[src/rtl/cpu_step_ctrl.sv]
// CPU execution controller: single-step, divided free-run and PC-breakpoint halt.
// Breakpoint logic is built only when CPU_STEP_BREAKPOINT_EN is defined.
module cpu_step_ctrl #(
    parameter int RATE_DIV = 5000,
    parameter int CNT_W    = 32
) (
    input  logic             clk,
    input  logic             rst,
    input  logic             step_btn,
    input  logic             run_sw,
    input  logic [31:0]      pc,
    input  logic [31:0]      bp_addr,
    input  logic             bp_en,
    output logic             cpu_ce,
    output logic [1:0]       state,
    output logic             halted,
    output logic [CNT_W-1:0] instr_count
);

    localparam int PS_W = (RATE_DIV > 1) ? $clog2(RATE_DIV) : 1;
    localparam logic [PS_W-1:0] PS_LAST = PS_W'(RATE_DIV - 1);

    typedef enum logic [1:0] {
        IDLE = 2'b00,
        STEP = 2'b01,
        RUN  = 2'b10,
        BRK  = 2'b11
    } state_e;

    state_e            state_q, state_d;
    logic              ce_q, ce_d;
    logic              halted_q;
    logic              step_q;
    logic [PS_W-1:0]   ps_q, ps_d;
    logic [CNT_W-1:0]  cnt_q;
    logic              step_edge;
    logic              ps_term;
    logic              bp_hit;

    assign step_edge = step_btn & ~step_q;
    assign ps_term   = (ps_q == PS_LAST);

`ifdef CPU_STEP_BREAKPOINT_EN
    assign bp_hit = bp_en && (pc == bp_addr);
`else
    logic bp_unused;
    assign bp_unused = ^{bp_en, bp_addr, pc};
    assign bp_hit    = 1'b0;
`endif

    // NOTE: every signal driven here gets a default first, so no path leaves one unassigned and no latch is inferred.
    always_comb begin
        state_d = state_q;
        ce_d    = 1'b0;
        ps_d    = ps_q;
        case (state_q)
            IDLE: begin
                if (run_sw) begin
                    state_d = RUN;
                    ps_d    = '0;
                end else if (step_edge) begin
                    state_d = STEP;
                    ce_d    = 1'b1;
                end
            end
            STEP: state_d = IDLE;
            RUN: begin
                // Leaving RUN wins over a terminal count; the pending pulse is dropped.
                if (!run_sw) begin
                    state_d = IDLE;
                    ps_d    = '0;
                end else begin
                    ps_d = ps_term ? '0 : ps_q + PS_W'(1);
                    if (ps_term) begin
                        if (bp_hit) state_d = BRK;
                        else        ce_d    = 1'b1;
                    end
                end
            end
            BRK: begin
                if (!run_sw) begin
                    state_d = IDLE;
                end else if (step_edge) begin
                    state_d = STEP;
                    ce_d    = 1'b1;
                end
            end
            default: state_d = IDLE;
        endcase
    end

    // NOTE: sequential state uses non-blocking assignments so every register samples pre-edge values.
    always_ff @(posedge clk) begin
        if (rst) begin
            state_q  <= IDLE;
            ce_q     <= 1'b0;
            halted_q <= 1'b1;
            step_q   <= 1'b0;
            ps_q     <= '0;
            cnt_q    <= '0;
        end else begin
            state_q  <= state_d;
            ce_q     <= ce_d;
            halted_q <= (state_d != RUN);
            step_q   <= step_btn;
            ps_q     <= ps_d;
            cnt_q    <= cnt_q + CNT_W'(ce_q);
        end
    end

    assign cpu_ce      = ce_q;
    assign state       = state_q;
    assign halted      = halted_q;
    assign instr_count = cnt_q;

endmodule

[config.mk]
export PLATFORM = ihp-sg13g2
export DESIGN_NAME = cpu_step_ctrl
export DESIGN_NICKNAME = d
export VERILOG_FILES = /design/src/rtl/cpu_step_ctrl.sv
export SDC_FILE = /design/constraint.sdc
export NUM_CORES = 1
export LEC_CHECK = 0
export BUFFER_PORTS_ARGS = -buffer_cell sg13g2_buf_2
export CAP_MARGIN = 10
export CORE_UTILIZATION = 46
export CTS_CLUSTER_SIZE = 6
export DETAILED_ROUTE_END_ITERATION = 12
export HOLD_SLACK_MARGIN = 0.15
export MAX_ROUTING_LAYER = Metal4
export PLACE_DENSITY = 0.87
export SYNTH_ARGS = -nofsm -noshare
export SYNTH_HDL_FRONTEND = slang
export SYNTH_SLANG_ARGS = --single-unit
[constraint.sdc]
create_clock -name clk -period 1.21 [get_ports clk]
set_input_delay 0.242 -clock clk [delete_from_list [all_inputs] [get_ports clk]]
set_output_delay 0.242 -clock clk [all_outputs]
set_load 0.1 [all_outputs]
==> flow_summary.html, run 1 <==
<table>
<tr><th>Metric</th><th>Value</th></tr>
<tr><th colspan="2">Synth</th></tr>
<tr><td>Most used flip-flop cell after synthesis</td><td>dfrbpq_1</td></tr>
<tr><td>Ys Warns</td><td>1</td></tr>
<tr><td>Flops &amp; latches, synth</td><td>50</td></tr>
<tr><td>Proportion of synthesized chip area in sequential cells</td><td>a little over half</td></tr>
<tr><td>Average cell area after synthesis</td><td>around 18 sq um</td></tr>
<tr><td>Cell count after synthesis</td><td>264</td></tr>
<tr><td>Count of unique library cells instantiated by Yosys</td><td>29</td></tr>
<tr><td>Post-Syn Area</td><td>0.00462 sq mm</td></tr>
<tr><th colspan="2">Power and ir drop</th></tr>
<tr><td>Cell Pwr Density</td><td>513 mW/mm^2</td></tr>
<tr><td>Internal Dissipation</td><td>between 2000 and 3000 uW</td></tr>
<tr><td>Final total power</td><td>3030 uW</td></tr>
<tr><td>Gate power share</td><td>3.9%</td></tr>
<tr><td>Clock share of power</td><td>21.8%</td></tr>
<tr><td>Reg power frac</td><td>74.3%</td></tr>
<tr><td>Fraction of power spent switching nets</td><td>about 15%</td></tr>
<tr><td>Net switching power</td><td>between 400 and 500 uW</td></tr>
<tr><td>Static leakage power</td><td>roughly 0.27 uW</td></tr>
<tr><td>Peak ir drop on the vdd network</td><td>4.13 mV</td></tr>
<tr><th colspan="2">Floorplanning</th></tr>
<tr><td>Die width</td><td>135 um</td></tr>
<tr><td>Io pins</td><td>105</td></tr>
<tr><td>Die Span Y</td><td>135 um</td></tr>
<tr><td>Number of tap cells inserted</td><td>0</td></tr>
<tr><td>Die ar.</td><td>0.0183 sq mm</td></tr>
<tr><td>Std-Cell Core Area</td><td>0.00981 sq mm</td></tr>
<tr><td>Effective utilization at floorplan</td><td>47.1%</td></tr>
<tr><td>Placement Rows</td><td>26</td></tr>
<tr><th colspan="2">Placement</th></tr>
<tr><td>Routability cong.</td><td>0.573</td></tr>
<tr><td>HPWL reported at the end of detailed placement</td><td>6100 um</td></tr>
<tr><td>Number of buffer cells added on primary ports</td><td>39</td></tr>
<tr><td>Placed cell count</td><td>roughly 370</td></tr>
<tr><th colspan="2">Route</th></tr>
<tr><td>Total length of routed Metal4 wires</td><td>293 um</td></tr>
<tr><td>Wire length reported by the detailed router</td><td>8580 um</td></tr>
<tr><td>Average wire length per cell after detail routing</td><td>20.9 um</td></tr>
<tr><td>WL Metal3</td><td>slightly above 3000 um</td></tr>
<tr><td>Vias post-DR</td><td>2,203</td></tr>
<tr><td>Detailed-routing wirelength on Metal2</td><td>5180 um</td></tr>
<tr><td>Count of routing violations after the opening detailed-route iteration</td><td>204</td></tr>
<tr><td>Drt first pass iters</td><td>4</td></tr>
<tr><td>DRC violations left</td><td>0</td></tr>
<tr><td>Antenna Nets Post-Route</td><td>0</td></tr>
<tr><td>Mean number of vias per cell</td><td>5.37</td></tr>
<tr><th colspan="2">STA</th></tr>
<tr><td>Count of pins over their slew limit</td><td>0</td></tr>
<tr><td>Final worst path period need</td><td>1.19 ns</td></tr>
<tr><td># setup viols final</td><td>0</td></tr>
<tr><td>RSZ-0062 raised after global routing</td><td>true</td></tr>
<tr><td>Hold violation count in the final report</td><td>0</td></tr>
<tr><td>Sum of negative setup slack</td><td>0 ns</td></tr>
<tr><td>Max-fanout violation count</td><td>0</td></tr>
<tr><td>Least-Margin Pin Slew</td><td>0.250 ns</td></tr>
<tr><td>Max-slew headroom at the worst pin</td><td>90.0%</td></tr>
<tr><td>Worst Skew</td><td>around 0.0053 ns</td></tr>
<tr><td>FMAX</td><td>839 MHz</td></tr>
<tr><td>Share of the clock period used by the worst path after layout</td><td>98.5%</td></tr>
<tr><th colspan="2">Job</th></tr>
<tr><td>Maxcap violations</td><td>0</td></tr>
<tr><th colspan="2">Setup path</th></tr>
<tr><td>Worst path arrival time</td><td>1.30 ns</td></tr>
<tr><td>Critical Path Fanout Max</td><td>5</td></tr>
<tr><td>Endpoint class of the critical path</td><td>flip-flop</td></tr>
<tr><td>Type of the setup path with the least slack</td><td>flip-flop to flip-flop</td></tr>
<tr><td>WP data required</td><td>between 1 and 1.5 ns</td></tr>
<tr><td>Length in cells of the worst reg-to-reg path</td><td>7</td></tr>
<tr><td>Worst setup SP type</td><td>flip-flop</td></tr>
<tr><th colspan="2">Global routing</th></tr>
<tr><td>All-Layer GR Usage</td><td>9.01%</td></tr>
<tr><td>Residual overflow from global routing</td><td>0</td></tr>
<tr><td>Number of antenna violations at the first check in global routing</td><td>0</td></tr>
<tr><td>Via count of the first global-routing pass</td><td>2,164</td></tr>
<tr><td>Maximum number of pins on one net before global-route repair</td><td>9</td></tr>
<tr><td>Global-route wire length before repair</td><td>13,300 um</td></tr>
<tr><th colspan="2">Final layout</th></tr>
<tr><td>Synth-to-Final Area Change</td><td>27.6%</td></tr>
<tr><td>Fraction of final layout cells sized beyond drive strength 1</td><td>a little under a quarter</td></tr>
<tr><td>Number of nets in the final layout</td><td>474</td></tr>
<tr><td>Number of antenna repair diodes</td><td>0</td></tr>
<tr><td>Non-filler instance count after layout</td><td>410</td></tr>
<tr><th colspan="2">Worst hold path</th></tr>
<tr><td>Hold Path Stages</td><td>2</td></tr>
<tr><td>Class of the most critical hold timing path</td><td>primary input to flip-flop</td></tr>
<tr><th colspan="2">CTS</th></tr>
<tr><td>Max clock buf depth</td><td>2</td></tr>
<tr><td>CTS tree</td><td>done</td></tr>
<tr><td>Number of levels in the clock H-tree</td><td>3</td></tr>
<tr><td>Post-CTS clock slew at the launch and capture registers of the worst setup and hold paths</td><td>0.05 ns</td></tr>
<tr><td>Sink count of the clock tree</td><td>50</td></tr>
<tr><td>CTS Root Buffer Type</td><td>buf_4</td></tr>
<tr><td>Clock Latency Late Sink</td><td>0.23 ns</td></tr>
<tr><td>Number of clock buffers inserted by TritonCTS</td><td>9</td></tr>
<tr><th colspan="2">Outcome</th></tr>
<tr><td>Outcome</td><td>finished, final reports clean</td></tr>
</table>
==> layer usage <==
layer / vias up / share of wire (%) / global-route usage [%]
Metal1: 1186 / - / -
Metal2: 959 / 60 / 18.6
Metal3: 58 / 36 / 8.47
Metal4: 0 / 3.4 / 0.103
Metal5: - / 0 / -
==> synthesized netlist by cell type (5+ instances only) <==
cell type	number	area [sq um]
nor3_1	5	45.4
nand4_1	18	196
nand2_1	14	102
dfrbpq_1	50	2450
o21ai_1	9	81.6
nor2b_1	6	54.4
and2_1	10	90.7
inv_1	8	43.5
nand3_1	17	154
or3_1	5	63.5
a21oi_1	9	81.6
buf_1	6	43.5
xor2_1	18	261
nor2_1	43	312
xnor2_1	16	232
==> registers in the layout, summed over array words and instances, names as in the netlist <==
signal,flops
cpu_ce,1
halted,1
instr_count,32
ps_q,13
state,2
step_q,1
==> cell families after synthesis <==
logic type                Yosys count  share of synthesized area (%)
AOI/OAI and AO/OA                  25                           5.37
muxes                               1                          0.392
buffers and inverters              17                           3.22
and+or+nand+nor                   136                           27.2
DFF                                50                           53.0
other                               1                          0.157
xor gates and xnor gates           34                           10.7
==> worst max-delay path, cell delays in order (launching register included) <==
cell      delay (ns)
dfrbpq_2        0.20
and4_1          0.18
and3_1          0.16
nand4_1         0.11
buf_2           0.13
buf_1           0.09
or3_1           0.13
a21oi_1         0.07
==> final cells by class <==
type	count	area, sq um
tie	50	363
fill	522	3910
multi-input combinational	196	2040
timing repair buffer	90	782
clock inverter	6	32.7
sequential	50	2500
clock buffer	10	138
inverter	8	43.5
==> stage by stage <==
stage          util (%)  cell area [sq um]  hold slack (ns)  setup WS (ns)
2_1_floorplan         -               5030            0.272         -0.188
3_3_place_gp       55.6               5450            0.302         0.0317
3_5_place_dp       55.6               5450            0.312        -0.0129
4_1_cts            58.2               5710            0.153       0.000773
5_1_grt            60.1               5900            0.172        -0.0617
6_report           60.1               5900            0.175         0.0177
==> final timing paths <==
check                                      from         endpoint  slack, ns
worst min register to register  instr_count[31]  instr_count[31]       0.33
worst max-delay path                     cpu_ce  instr_count[26]       0.02
worst max register to register           cpu_ce  instr_count[26]       0.02
worst min-delay path                        rst  instr_count[31]       0.18
==> power by group through the flow <==
stage	Combinational (uW)	Clock (uW)	Sequential, uW
finish	118	660	2250
global route	131	757	2240
CTS	109	682	2250
floorplan	53.1	0	2310
detailed placement	107	0	2280
global placement	105	0	2280
==> cells in the final DEF, fill, tap and decap left out, types with 10 or more instances in the layout <==
cell type	count
nand2_1	13
xnor2_1	16
xor2_1	18
nand3_1	17
and2_1	10
buf_4	12
nor2_1	42
nand4_1	18
buf_1	41
tiehi	50
dfrbpq_2	29
inv_1	14
buf_2	45
dfrbpq_1	21
==> timing repair <==
action                                  in CTS  in global routing
setup buffers                               10                 18
endpoints found under the setup margin       3                 21
gates cloned                                 0                  0
hold endpoints to repair                     0                  1
gates resized for setup                      0                  7
pin swaps                                    6                 20
hold buffers                                 0                  1
Power figures use the tool's default switching activity.
==> inputs of run 2 (changes only) <==
--- a/config.mk
+++ b/config.mk
@@ -12,7 +12,7 @@
 export DETAILED_ROUTE_END_ITERATION = 12
 export HOLD_SLACK_MARGIN = 0.15
 export MAX_ROUTING_LAYER = Metal4
-export PLACE_DENSITY = 0.87
+export PLACE_DENSITY = 0.85
 export SYNTH_ARGS = -nofsm -noshare
 export SYNTH_HDL_FRONTEND = slang
 export SYNTH_SLANG_ARGS = --single-unit
==> flow_summary.html, run 2 (synthesis results as in run 1) <==
<table>
<tr><th>Metric</th><th>Value</th></tr>
<tr><th colspan="2">Floorplanning</th></tr>
<tr><td>Std-Cell Core Area</td><td>0.00981 sq mm (unchanged)</td></tr>
<tr><td>Die ar.</td><td>0.0183 sq mm (unchanged)</td></tr>
<tr><td>Placement Rows</td><td>26 (unchanged)</td></tr>
<tr><td>Die width</td><td>135 um (unchanged)</td></tr>
<tr><td>Effective utilization at floorplan</td><td>47.1% (unchanged)</td></tr>
<tr><td>Die Span Y</td><td>135 um (unchanged)</td></tr>
<tr><td>Number of tap cells inserted</td><td>0 (unchanged)</td></tr>
<tr><td>Io pins</td><td>105 (unchanged)</td></tr>
<tr><th colspan="2">Power and ir drop</th></tr>
<tr><td>Static leakage power</td><td>0.276 uW (+1.5%)</td></tr>
<tr><td>Internal Dissipation</td><td>2560 uW (-0.38%)</td></tr>
<tr><td>Cell Pwr Density</td><td>512 mW/mm^2 (-0.17%)</td></tr>
<tr><td>Reg power frac</td><td>74.5% (+0.2 points)</td></tr>
<tr><td>Peak ir drop on the vdd network</td><td>6.75 mV (+63%)</td></tr>
<tr><td>Clock share of power</td><td>21.6% (-0.2 points)</td></tr>
<tr><td>Final total power</td><td>3020 uW (-0.27%)</td></tr>
<tr><td>Net switching power</td><td>460 uW (+0.34%)</td></tr>
<tr><td>Gate power share</td><td>3.8% (about the same)</td></tr>
<tr><td>Fraction of power spent switching nets</td><td>15.2% (+0.092 points)</td></tr>
<tr><th colspan="2">Setup path</th></tr>
<tr><td>Type of the setup path with the least slack</td><td>flip-flop to flip-flop</td></tr>
<tr><td>Critical Path Fanout Max</td><td>7 (+2)</td></tr>
<tr><td>Slowest cell delay on critical path</td><td>0.20 ns (about the same)</td></tr>
<tr><td>Crit Reg-Reg Startpoint</td><td>instr_count[0]</td></tr>
<tr><td>First element of the critical path</td><td>instr_count[0]</td></tr>
<tr><td>Slowest library cell on the worst path</td><td>dfrbpq_2</td></tr>
<tr><td>Endpoint class of the critical path</td><td>flip-flop</td></tr>
<tr><td>Crit path top cell by count</td><td>nand4_1</td></tr>
<tr><td>Worst path arrival time</td><td>1.31 ns (about the same)</td></tr>
<tr><td>Critical path's top delay family</td><td>simple AND/OR/NAND/NOR gates</td></tr>
<tr><td>Length in cells of the worst reg-to-reg path</td><td>7 (unchanged)</td></tr>
<tr><td>Worst setup SP type</td><td>flip-flop</td></tr>
<tr><td>WP data required</td><td>1.32 ns (about the same)</td></tr>
<tr><td>Series of cell instances along the critical path</td><td>nand4_1, buf_2, nor4_2, buf_4, nand4_1, nor3_1, a21o_1</td></tr>
<tr><td>Setup slack of the most critical reg-to-reg path</td><td>0.01 ns (about the same)</td></tr>
<tr><td>WP buf/inv</td><td>2 (unchanged)</td></tr>
<tr><td>Worst r2r dst</td><td>instr_count[30]</td></tr>
<tr><th colspan="2">Route</th></tr>
<tr><td>Detailed-routing wirelength on Metal2</td><td>4650 um (-10%)</td></tr>
<tr><td>WL Metal3</td><td>3160 um (+1.6%)</td></tr>
<tr><td>Drt first pass iters</td><td>4 (unchanged)</td></tr>
<tr><td>Average wire length per cell after detail routing</td><td>19.7 um (-5.9%)</td></tr>
<tr><td>Total length of routed Metal4 wires</td><td>297 um (+1.4%)</td></tr>
<tr><td>DRC violations left</td><td>0 (unchanged)</td></tr>
<tr><td>Antenna Nets Post-Route</td><td>0 (unchanged)</td></tr>
<tr><td>Mean number of vias per cell</td><td>5.37 (about the same)</td></tr>
<tr><td>Vias post-DR</td><td>2,214 (+0.50%)</td></tr>
<tr><td>Wire length reported by the detailed router</td><td>8110 um (-5.4%)</td></tr>
<tr><td>Count of routing violations after the opening detailed-route iteration</td><td>172 (-16%)</td></tr>
<tr><th colspan="2">STA</th></tr>
<tr><td>Max-slew headroom at the worst pin</td><td>89.5% (-0.57 points)</td></tr>
<tr><td>FMAX</td><td>836 MHz (-0.27%)</td></tr>
<tr><td>Worst Skew</td><td>0.00770 ns (+0.00242 ns)</td></tr>
<tr><td>Count of pins over their slew limit</td><td>0 (unchanged)</td></tr>
<tr><td>Least-Margin Pin Slew</td><td>0.264 ns (+0.0143 ns)</td></tr>
<tr><td>Max-fanout violation count</td><td>0 (unchanged)</td></tr>
<tr><td>Final worst path period need</td><td>1.20 ns (+0.00326 ns)</td></tr>
<tr><td>Sum of negative setup slack</td><td>0 ns (unchanged)</td></tr>
<tr><td>RSZ-0062 raised after global routing</td><td>true</td></tr>
<tr><td>Share of the clock period used by the worst path after layout</td><td>98.8% (+0.27 points)</td></tr>
<tr><td># setup viols final</td><td>0 (unchanged)</td></tr>
<tr><td>Hold violation count in the final report</td><td>0 (unchanged)</td></tr>
<tr><th colspan="2">Placement</th></tr>
<tr><td>Cell area after placement</td><td>0.00545 sq mm (about the same)</td></tr>
<tr><td>Routability cong.</td><td>0.569 (-0.75%)</td></tr>
<tr><td>HPWL reported at the end of detailed placement</td><td>5900 um (-3.3%)</td></tr>
<tr><td>Number of buffer cells added on primary ports</td><td>39 (unchanged)</td></tr>
<tr><th colspan="2">CTS</th></tr>
<tr><td>Sink count of the clock tree</td><td>50 (unchanged)</td></tr>
<tr><td>Max clock buf depth</td><td>2 (unchanged)</td></tr>
<tr><td>Number of clock buffers inserted by TritonCTS</td><td>9 (unchanged)</td></tr>
<tr><td>CTS tree</td><td>done</td></tr>
<tr><td>Number of levels in the clock H-tree</td><td>3 (unchanged)</td></tr>
<tr><td>CTS Root Buffer Type</td><td>buf_4</td></tr>
<tr><td>Post-CTS clock slew at the launch and capture registers of the worst setup and hold paths</td><td>0.05 ns (about the same)</td></tr>
<tr><td>Clock Latency Late Sink</td><td>0.24 ns (about the same)</td></tr>
<tr><th colspan="2">Worst hold path</th></tr>
<tr><td>Hold Crit Start</td><td>rst</td></tr>
<tr><td>Hold Path End</td><td>instr_count[31]</td></tr>
<tr><td>Class of the most critical hold timing path</td><td>primary input to flip-flop</td></tr>
<tr><td>Hold Path Stages</td><td>2 (unchanged)</td></tr>
<tr><th colspan="2">Final layout</th></tr>
<tr><td>Final Core Density</td><td>60.1% (about the same)</td></tr>
<tr><td>Fraction of final layout cells sized beyond drive strength 1</td><td>22.8% (-0.60 points)</td></tr>
<tr><td>Number of flip-flops under the largest register name</td><td>32 (unchanged)</td></tr>
<tr><td>Number of antenna repair diodes</td><td>0 (unchanged)</td></tr>
<tr><td>Area of all placed cells without fillers</td><td>0.00589 sq mm (about the same)</td></tr>
<tr><td>Number of fill cells in the layout</td><td>497 (-4.8%)</td></tr>
<tr><td>Number of nets in the final layout</td><td>477 (+0.63%)</td></tr>
<tr><td>Highest-count cells in the layout ignoring fill and taps</td><td>tiehi, buf_2, buf_1, nor2_1, dfrbpq_2</td></tr>
<tr><td>Synth-to-Final Area Change</td><td>27.5% (about the same)</td></tr>
<tr><td>Leading cell type in the layout, fill and taps excluded</td><td>tiehi</td></tr>
<tr><th colspan="2">Job</th></tr>
<tr><td>Maxcap violations</td><td>0 (unchanged)</td></tr>
<tr><th colspan="2">Global routing</th></tr>
<tr><td>Via count of the first global-routing pass</td><td>2,057 (-4.9%)</td></tr>
<tr><td>Number of antenna violations at the first check in global routing</td><td>0 (unchanged)</td></tr>
<tr><td>Global-route wire length before repair</td><td>12,300 um (-7.9%)</td></tr>
<tr><td>All-Layer GR Usage</td><td>8.17% (-0.84 points)</td></tr>
<tr><td>Residual overflow from global routing</td><td>0 (unchanged)</td></tr>
<tr><td>Maximum number of pins on one net before global-route repair</td><td>9 (unchanged)</td></tr>
<tr><th colspan="2">Outcome</th></tr>
<tr><td>Outcome</td><td>finished, final reports clean</td></tr>
</table>
-- run 2: worst max path at each step --
stage,to,slack (ns),cells after the start
finish,instr_count[30],0.01,7
floorplan,instr_count[22],-0.19,8
CTS,instr_count[30],0.01,5
global route,instr_count[30],-0.04,7
detailed placement,instr_count[30],0.03,5
global placement,instr_count[20],0.06,7
-- run 2: cell type report --
| class | instances | area (sq um) | share of cell area [%] |
|---|---|---|---|
| timing repair buffer | 93 | 787 | 13.4 |
| tie | 50 | 363 | 6.16 |
| clock buffer | 9 | 131 | 2.22 |
| sequential | 50 | 2500 | 42.5 |
| inverter | 8 | 43.5 | 0.739 |
| clock inverter | 6 | 32.7 | 0.554 |
| multi-input combinational | 196 | 2030 | 34.5 |
-- run 2: metal layers --
layer,share of wire [%],track usage (%),vias up
Metal1,-,-,1190
Metal2,57,16.1,965
Metal3,39,8.33,59
Metal4,3.7,0,0
Metal5,0,-,-
-- run 2: power by group through the flow --
stage | clock network, uW | registers (uW) | logic [uW]
final | 653 | 2250 | 116
after global routing | 752 | 2240 | 128
after CTS | 680 | 2250 | 108
after detailed placement | 0 | 2280 | 108
after global placement | 0 | 2280 | 106
after floorplan | 0 | 2310 | 53.1
-- run 2: timing repair --
item                                    CTS  global route
endpoints found under the setup margin    0            18
hold buffers                              0             1
setup buffers                             0            31
resized for setup                         0             5
hold endpoints to repair                  0             1
-- run 2: metrics by stage --
step,cells,worst slack [ns],hold WS (ns)
3_5_place_dp,365,0.0328,0.292
6_report,412,0.0145,0.182
4_1_cts,380,0.0123,0.156
2_1_floorplan,313,-0.188,0.272
3_3_place_gp,365,0.0583,0.293
5_1_grt,412,-0.0440,0.180
==> inputs of run 3 (changes only) <==
--- a/config.mk
+++ b/config.mk
@@ -5,14 +5,16 @@
 export SDC_FILE = /design/constraint.sdc
 export NUM_CORES = 1
 export LEC_CHECK = 0
+export ABC_AREA = 1
 export BUFFER_PORTS_ARGS = -buffer_cell sg13g2_buf_2
 export CAP_MARGIN = 10
 export CORE_UTILIZATION = 46
-export CTS_CLUSTER_SIZE = 6
+export CTS_BUF_LIST = sg13g2_buf_8
+export CTS_CLUSTER_SIZE = 8
 export DETAILED_ROUTE_END_ITERATION = 12
 export HOLD_SLACK_MARGIN = 0.15
 export MAX_ROUTING_LAYER = Metal4
-export PLACE_DENSITY = 0.85
+export PLACE_DENSITY = 0.87
 export SYNTH_ARGS = -nofsm -noshare
 export SYNTH_HDL_FRONTEND = slang
 export SYNTH_SLANG_ARGS = --single-unit
==> flow_summary.html, run 3 <==
<table>
<tr><th>Metric</th><th>Value</th></tr>
<tr><th colspan="2">Route</th></tr>
<tr><td>Vias post-DR</td><td>2,269 (+2.5%)</td></tr>
<tr><td>Antenna Nets Post-Route</td><td>0 (unchanged)</td></tr>
<tr><td>Count of routing violations after the opening detailed-route iteration</td><td>181 (+5.2%)</td></tr>
<tr><td>DRC violations left</td><td>0 (unchanged)</td></tr>
<tr><td>Drt first pass iters</td><td>4 (unchanged)</td></tr>
<tr><td>Mean number of vias per cell</td><td>5.04 (-6.2%)</td></tr>
<tr><td>Wire length reported by the detailed router</td><td>8660 um (+6.7%)</td></tr>
<tr><td>Average wire length per cell after detail routing</td><td>19.2 um (-2.3%)</td></tr>
<tr><th colspan="2">Worst hold path</th></tr>
<tr><td>Hold Path Stages</td><td>3 (+1)</td></tr>
<tr><td>Hold Crit Start</td><td>step_btn</td></tr>
<tr><td>Class of the most critical hold timing path</td><td>primary input to flip-flop</td></tr>
<tr><td>Hold Path End</td><td>step_q</td></tr>
<tr><th colspan="2">Global routing</th></tr>
<tr><td>Number of antenna violations at the first check in global routing</td><td>0 (unchanged)</td></tr>
<tr><td>Residual overflow from global routing</td><td>0 (unchanged)</td></tr>
<tr><td>Maximum number of pins on one net before global-route repair</td><td>9 (unchanged)</td></tr>
<tr><td>Via count of the first global-routing pass</td><td>2,345 (+14%)</td></tr>
<tr><td>All-Layer GR Usage</td><td>10.1% (+1.9 points)</td></tr>
<tr><td>Global-route wire length before repair</td><td>14,200 um (+15%)</td></tr>
<tr><th colspan="2">Floorplanning</th></tr>
<tr><td>Effective utilization at floorplan</td><td>47.2% (about the same)</td></tr>
<tr><td>Placement Rows</td><td>25 (-3.8%)</td></tr>
<tr><td>Number of tap cells inserted</td><td>0 (unchanged)</td></tr>
<tr><td>Std-Cell Core Area</td><td>0.00907 sq mm (-7.5%)</td></tr>
<tr><td>Io pins</td><td>105 (unchanged)</td></tr>
<tr><td>Die width</td><td>131 um (-2.8%)</td></tr>
<tr><td>Die Span Y</td><td>131 um (-2.8%)</td></tr>
<tr><td>Die ar.</td><td>0.0173 sq mm (-5.6%)</td></tr>
<tr><th colspan="2">Final layout</th></tr>
<tr><td>Fraction of final layout cells sized beyond drive strength 1</td><td>26.0% (+3.2 points)</td></tr>
<tr><td>Area of all placed cells without fillers</td><td>0.00599 sq mm (+1.5%)</td></tr>
<tr><td>Synth-to-Final Area Change</td><td>39.8%</td></tr>
<tr><td>Number of antenna repair diodes</td><td>0 (unchanged)</td></tr>
<tr><td>Number of flip-flops under the largest register name</td><td>32 (unchanged)</td></tr>
<tr><td>Highest-count cells in the layout ignoring fill and taps</td><td>buf_1, tiehi, buf_2, nor2_1</td></tr>
<tr><td>Leading cell type in the layout, fill and taps excluded</td><td>buf_1</td></tr>
<tr><td>Final Core Density</td><td>66.0% (+5.9 points)</td></tr>
<tr><td>Number of nets in the final layout</td><td>514 (+7.8%)</td></tr>
<tr><th colspan="2">Setup path</th></tr>
<tr><td>Critical Path Fanout Max</td><td>4 (-3)</td></tr>
<tr><td>Crit Reg-Reg Startpoint</td><td>instr_count[0]</td></tr>
<tr><td>Worst r2r dst</td><td>instr_count[30]</td></tr>
<tr><td>Length in cells of the worst reg-to-reg path</td><td>13 (+6)</td></tr>
<tr><td>Slowest cell delay on critical path</td><td>0.19 ns (about the same)</td></tr>
<tr><td>Type of the setup path with the least slack</td><td>flip-flop to flip-flop</td></tr>
<tr><td>Worst path arrival time</td><td>1.70 ns (+0.39 ns)</td></tr>
<tr><td>WP buf/inv</td><td>2 (unchanged)</td></tr>
<tr><td>Setup slack of the most critical reg-to-reg path</td><td>-0.44 ns (-0.45 ns)</td></tr>
<tr><td>Series of cell instances along the critical path</td><td>nand2_2, nor3_2, nand4_1, nor3_2, nand4_1, nor3_2, nand4_1, buf_2, nor4_2, inv_2, nor2b_2, nor2_2, nor2_2</td></tr>
<tr><td>WP data required</td><td>1.26 ns (-0.06 ns)</td></tr>
<tr><td>Slowest library cell on the worst path</td><td>dfrbpq_2</td></tr>
<tr><td>Endpoint class of the critical path</td><td>flip-flop</td></tr>
<tr><td>Worst setup SP type</td><td>flip-flop</td></tr>
<tr><td>Critical path's top delay family</td><td>simple AND/OR/NAND/NOR gates</td></tr>
<tr><th colspan="2">Power and ir drop</th></tr>
<tr><td>Final total power</td><td>3350 uW (+11%)</td></tr>
<tr><td>Static leakage power</td><td>0.227 uW (-18%)</td></tr>
<tr><td>Cell Pwr Density</td><td>560 mW/mm^2 (+9.3%)</td></tr>
<tr><td>Peak ir drop on the vdd network</td><td>6.49 mV (-3.8%)</td></tr>
<tr><th colspan="2">STA</th></tr>
<tr><td># setup viols final</td><td>22 (+22)</td></tr>
<tr><td>FMAX</td><td>606 MHz (-28%)</td></tr>
<tr><td>Least-Margin Pin Slew</td><td>0.219 ns (-0.0444 ns)</td></tr>
<tr><td>Final worst path period need</td><td>1.65 ns (+0.454 ns)</td></tr>
<tr><td>Worst Skew</td><td>0.00298 ns (-0.00472 ns)</td></tr>
<tr><td>Count of pins over their slew limit</td><td>0 (unchanged)</td></tr>
<tr><td>Max-fanout violation count</td><td>0 (unchanged)</td></tr>
<tr><td>Hold violation count in the final report</td><td>0 (unchanged)</td></tr>
<tr><td>RSZ-0062 raised after global routing</td><td>true</td></tr>
<tr><td>Setup slack after layout</td><td>-0.439 ns (-0.454 ns)</td></tr>
<tr><td>Share of the clock period used by the worst path after layout</td><td>136% (+38 points)</td></tr>
<tr><td>Max-slew headroom at the worst pin</td><td>91.2% (+1.8 points)</td></tr>
<tr><th colspan="2">Synth</th></tr>
<tr><td>Flops &amp; latches, synth</td><td>50 (unchanged)</td></tr>
<tr><td>Cell with the most instances after synthesis</td><td>nor2_1</td></tr>
<tr><td>Most used flip-flop cell after synthesis</td><td>dfrbpq_1</td></tr>
<tr><td>Leading post-synthesis cells by instance count</td><td>nor2_1, dfrbpq_1, inv_1, nor3_1, nand2_1</td></tr>
<tr><td>Proportion of synthesized chip area in sequential cells</td><td>57.2% (+4.3 points)</td></tr>
<tr><td>Top cells by area in the synthesized netlist</td><td>dfrbpq_1, nor2_1, nor3_1, inv_1, nand2_1</td></tr>
<tr><td>Post-synthesis cell type with the largest combined area</td><td>dfrbpq_1</td></tr>
<tr><td>Cell count after synthesis</td><td>274 (+3.8%)</td></tr>
<tr><td>Count of unique library cells instantiated by Yosys</td><td>28 (-3.4%)</td></tr>
<tr><td>Proportion of netlist area held by the largest area contributor</td><td>57.2% (+4.3 points)</td></tr>
<tr><td>Post-Syn Area</td><td>0.00428 sq mm (-7.5%)</td></tr>
<tr><td>Average cell area after synthesis</td><td>15.6 sq um (-11%)</td></tr>
<tr><td>Ys Warns</td><td>1 (unchanged)</td></tr>
<tr><th colspan="2">CTS</th></tr>
<tr><td>Post-CTS clock slew at the launch and capture registers of the worst setup and hold paths</td><td>0.03 ns (-0.02 ns)</td></tr>
<tr><td>Number of clock buffers inserted by TritonCTS</td><td>9 (unchanged)</td></tr>
<tr><td>Sink count of the clock tree</td><td>50 (unchanged)</td></tr>
<tr><td>Clock Latency Late Sink</td><td>0.17 ns (-0.07 ns)</td></tr>
<tr><td>CTS Root Buffer Type</td><td>buf_8</td></tr>
<tr><td>Number of levels in the clock H-tree</td><td>3 (unchanged)</td></tr>
<tr><td>CTS tree</td><td>done</td></tr>
<tr><td>Max clock buf depth</td><td>2 (unchanged)</td></tr>
<tr><th colspan="2">Placement</th></tr>
<tr><td>Cell area after placement</td><td>0.00542 sq mm (-0.60%)</td></tr>
<tr><td>Number of buffer cells added on primary ports</td><td>39 (unchanged)</td></tr>
<tr><td>Routability cong.</td><td>0.574 (+0.90%)</td></tr>
<tr><td>HPWL reported at the end of detailed placement</td><td>6240 um (+5.8%)</td></tr>
<tr><th colspan="2">Outcome</th></tr>
<tr><td>Violated checks</td><td>negative setup slack</td></tr>
<tr><td>Outcome</td><td>complete, but fails checks</td></tr>
<tr><th colspan="2">Job</th></tr>
<tr><td>Maxcap violations</td><td>0 (unchanged)</td></tr>
</table>
## run 3: changes by cell type in the layout (fill, tap and decap cells not counted), moves of 10 or more
cell and delta:
buf_1 +22, nor3_2 +14, nand3_1 -10, dfrbpq_2 -21
nand4_1 -12, buf_4 -12, xor2_1 -18, buf_8 +10
inv_1 +27, nor3_1 +20, dfrbpq_1 +21, xnor2_1 -15
## run 3: layout make-up
type	count	area, sq um
clock buffer	9	212
clock inverter	7	38.1
fill	441	3090
inverter	45	287
multi-input combinational	174	1680
sequential	50	2470
tie	50	363
timing repair buffer	115	938
## run 3: how the worst max path moves through the flow
stage / from / end / slack [ns] / cells past startpoint
floorplan: instr_count[0] / instr_count[30] / -0.79 / 12
global placement: instr_count[1] / instr_count[30] / -0.41 / 13
detailed placement: instr_count[1] / instr_count[31] / -0.48 / 11
CTS: instr_count[1] / instr_count[31] / -0.43 / 11
global route: instr_count[0] / instr_count[30] / -0.58 / 13
finish: instr_count[0] / instr_count[30] / -0.44 / 13
## run 3: cells by family (layout without fill, tap and decap cells)
logic type	Yosys count	after routing	share of synthesized area (%)
other	1	50	0.170
XOR/XNOR	1	1	0.339
AO/OA/AOI/OAI	24	24	5.34
flip-flops	50	50	57.2
AND/OR/NAND/NOR	149	149	30.0
buffers and inverters	49	176	6.91
## run 3: power breakdown
part	internal [uW]	switching, uW
clock network	565	407
logic	25.3	95.5
registers	2250	5.96
## run 3: repair_timing
action	4_1_cts	5_1_grt
hold buffers	0	0
setup buffers	19	12
gates resized for setup	13	36
setup endpoints to repair	26	37
cloned	0	0
pin swaps	7	18
## run 3: per-layer routing
layer   global-route usage [%]  wire, um
Metal5                       -         0
Metal4                   0.765       409
Metal3                    9.42      3180
Metal2                    20.4      5070
## run 3: tightest hold or removal path: stages
cell and delay [ns]:
buf_2 0.06, inv_1 0.04, nor2_1 0.03
## run 3: through the flow
step                instances  TNS [ns]  hold slack [ns]  worst slack, ns
finish                    450     -5.63            0.237           -0.439
global route              450     -9.02            0.234           -0.584
detailed placement        418     -6.41            0.305           -0.479
CTS                       452     -6.45            0.232           -0.431
global placement          418     -5.03            0.287           -0.409
floorplan                 323    -10.22            0.277           -0.790
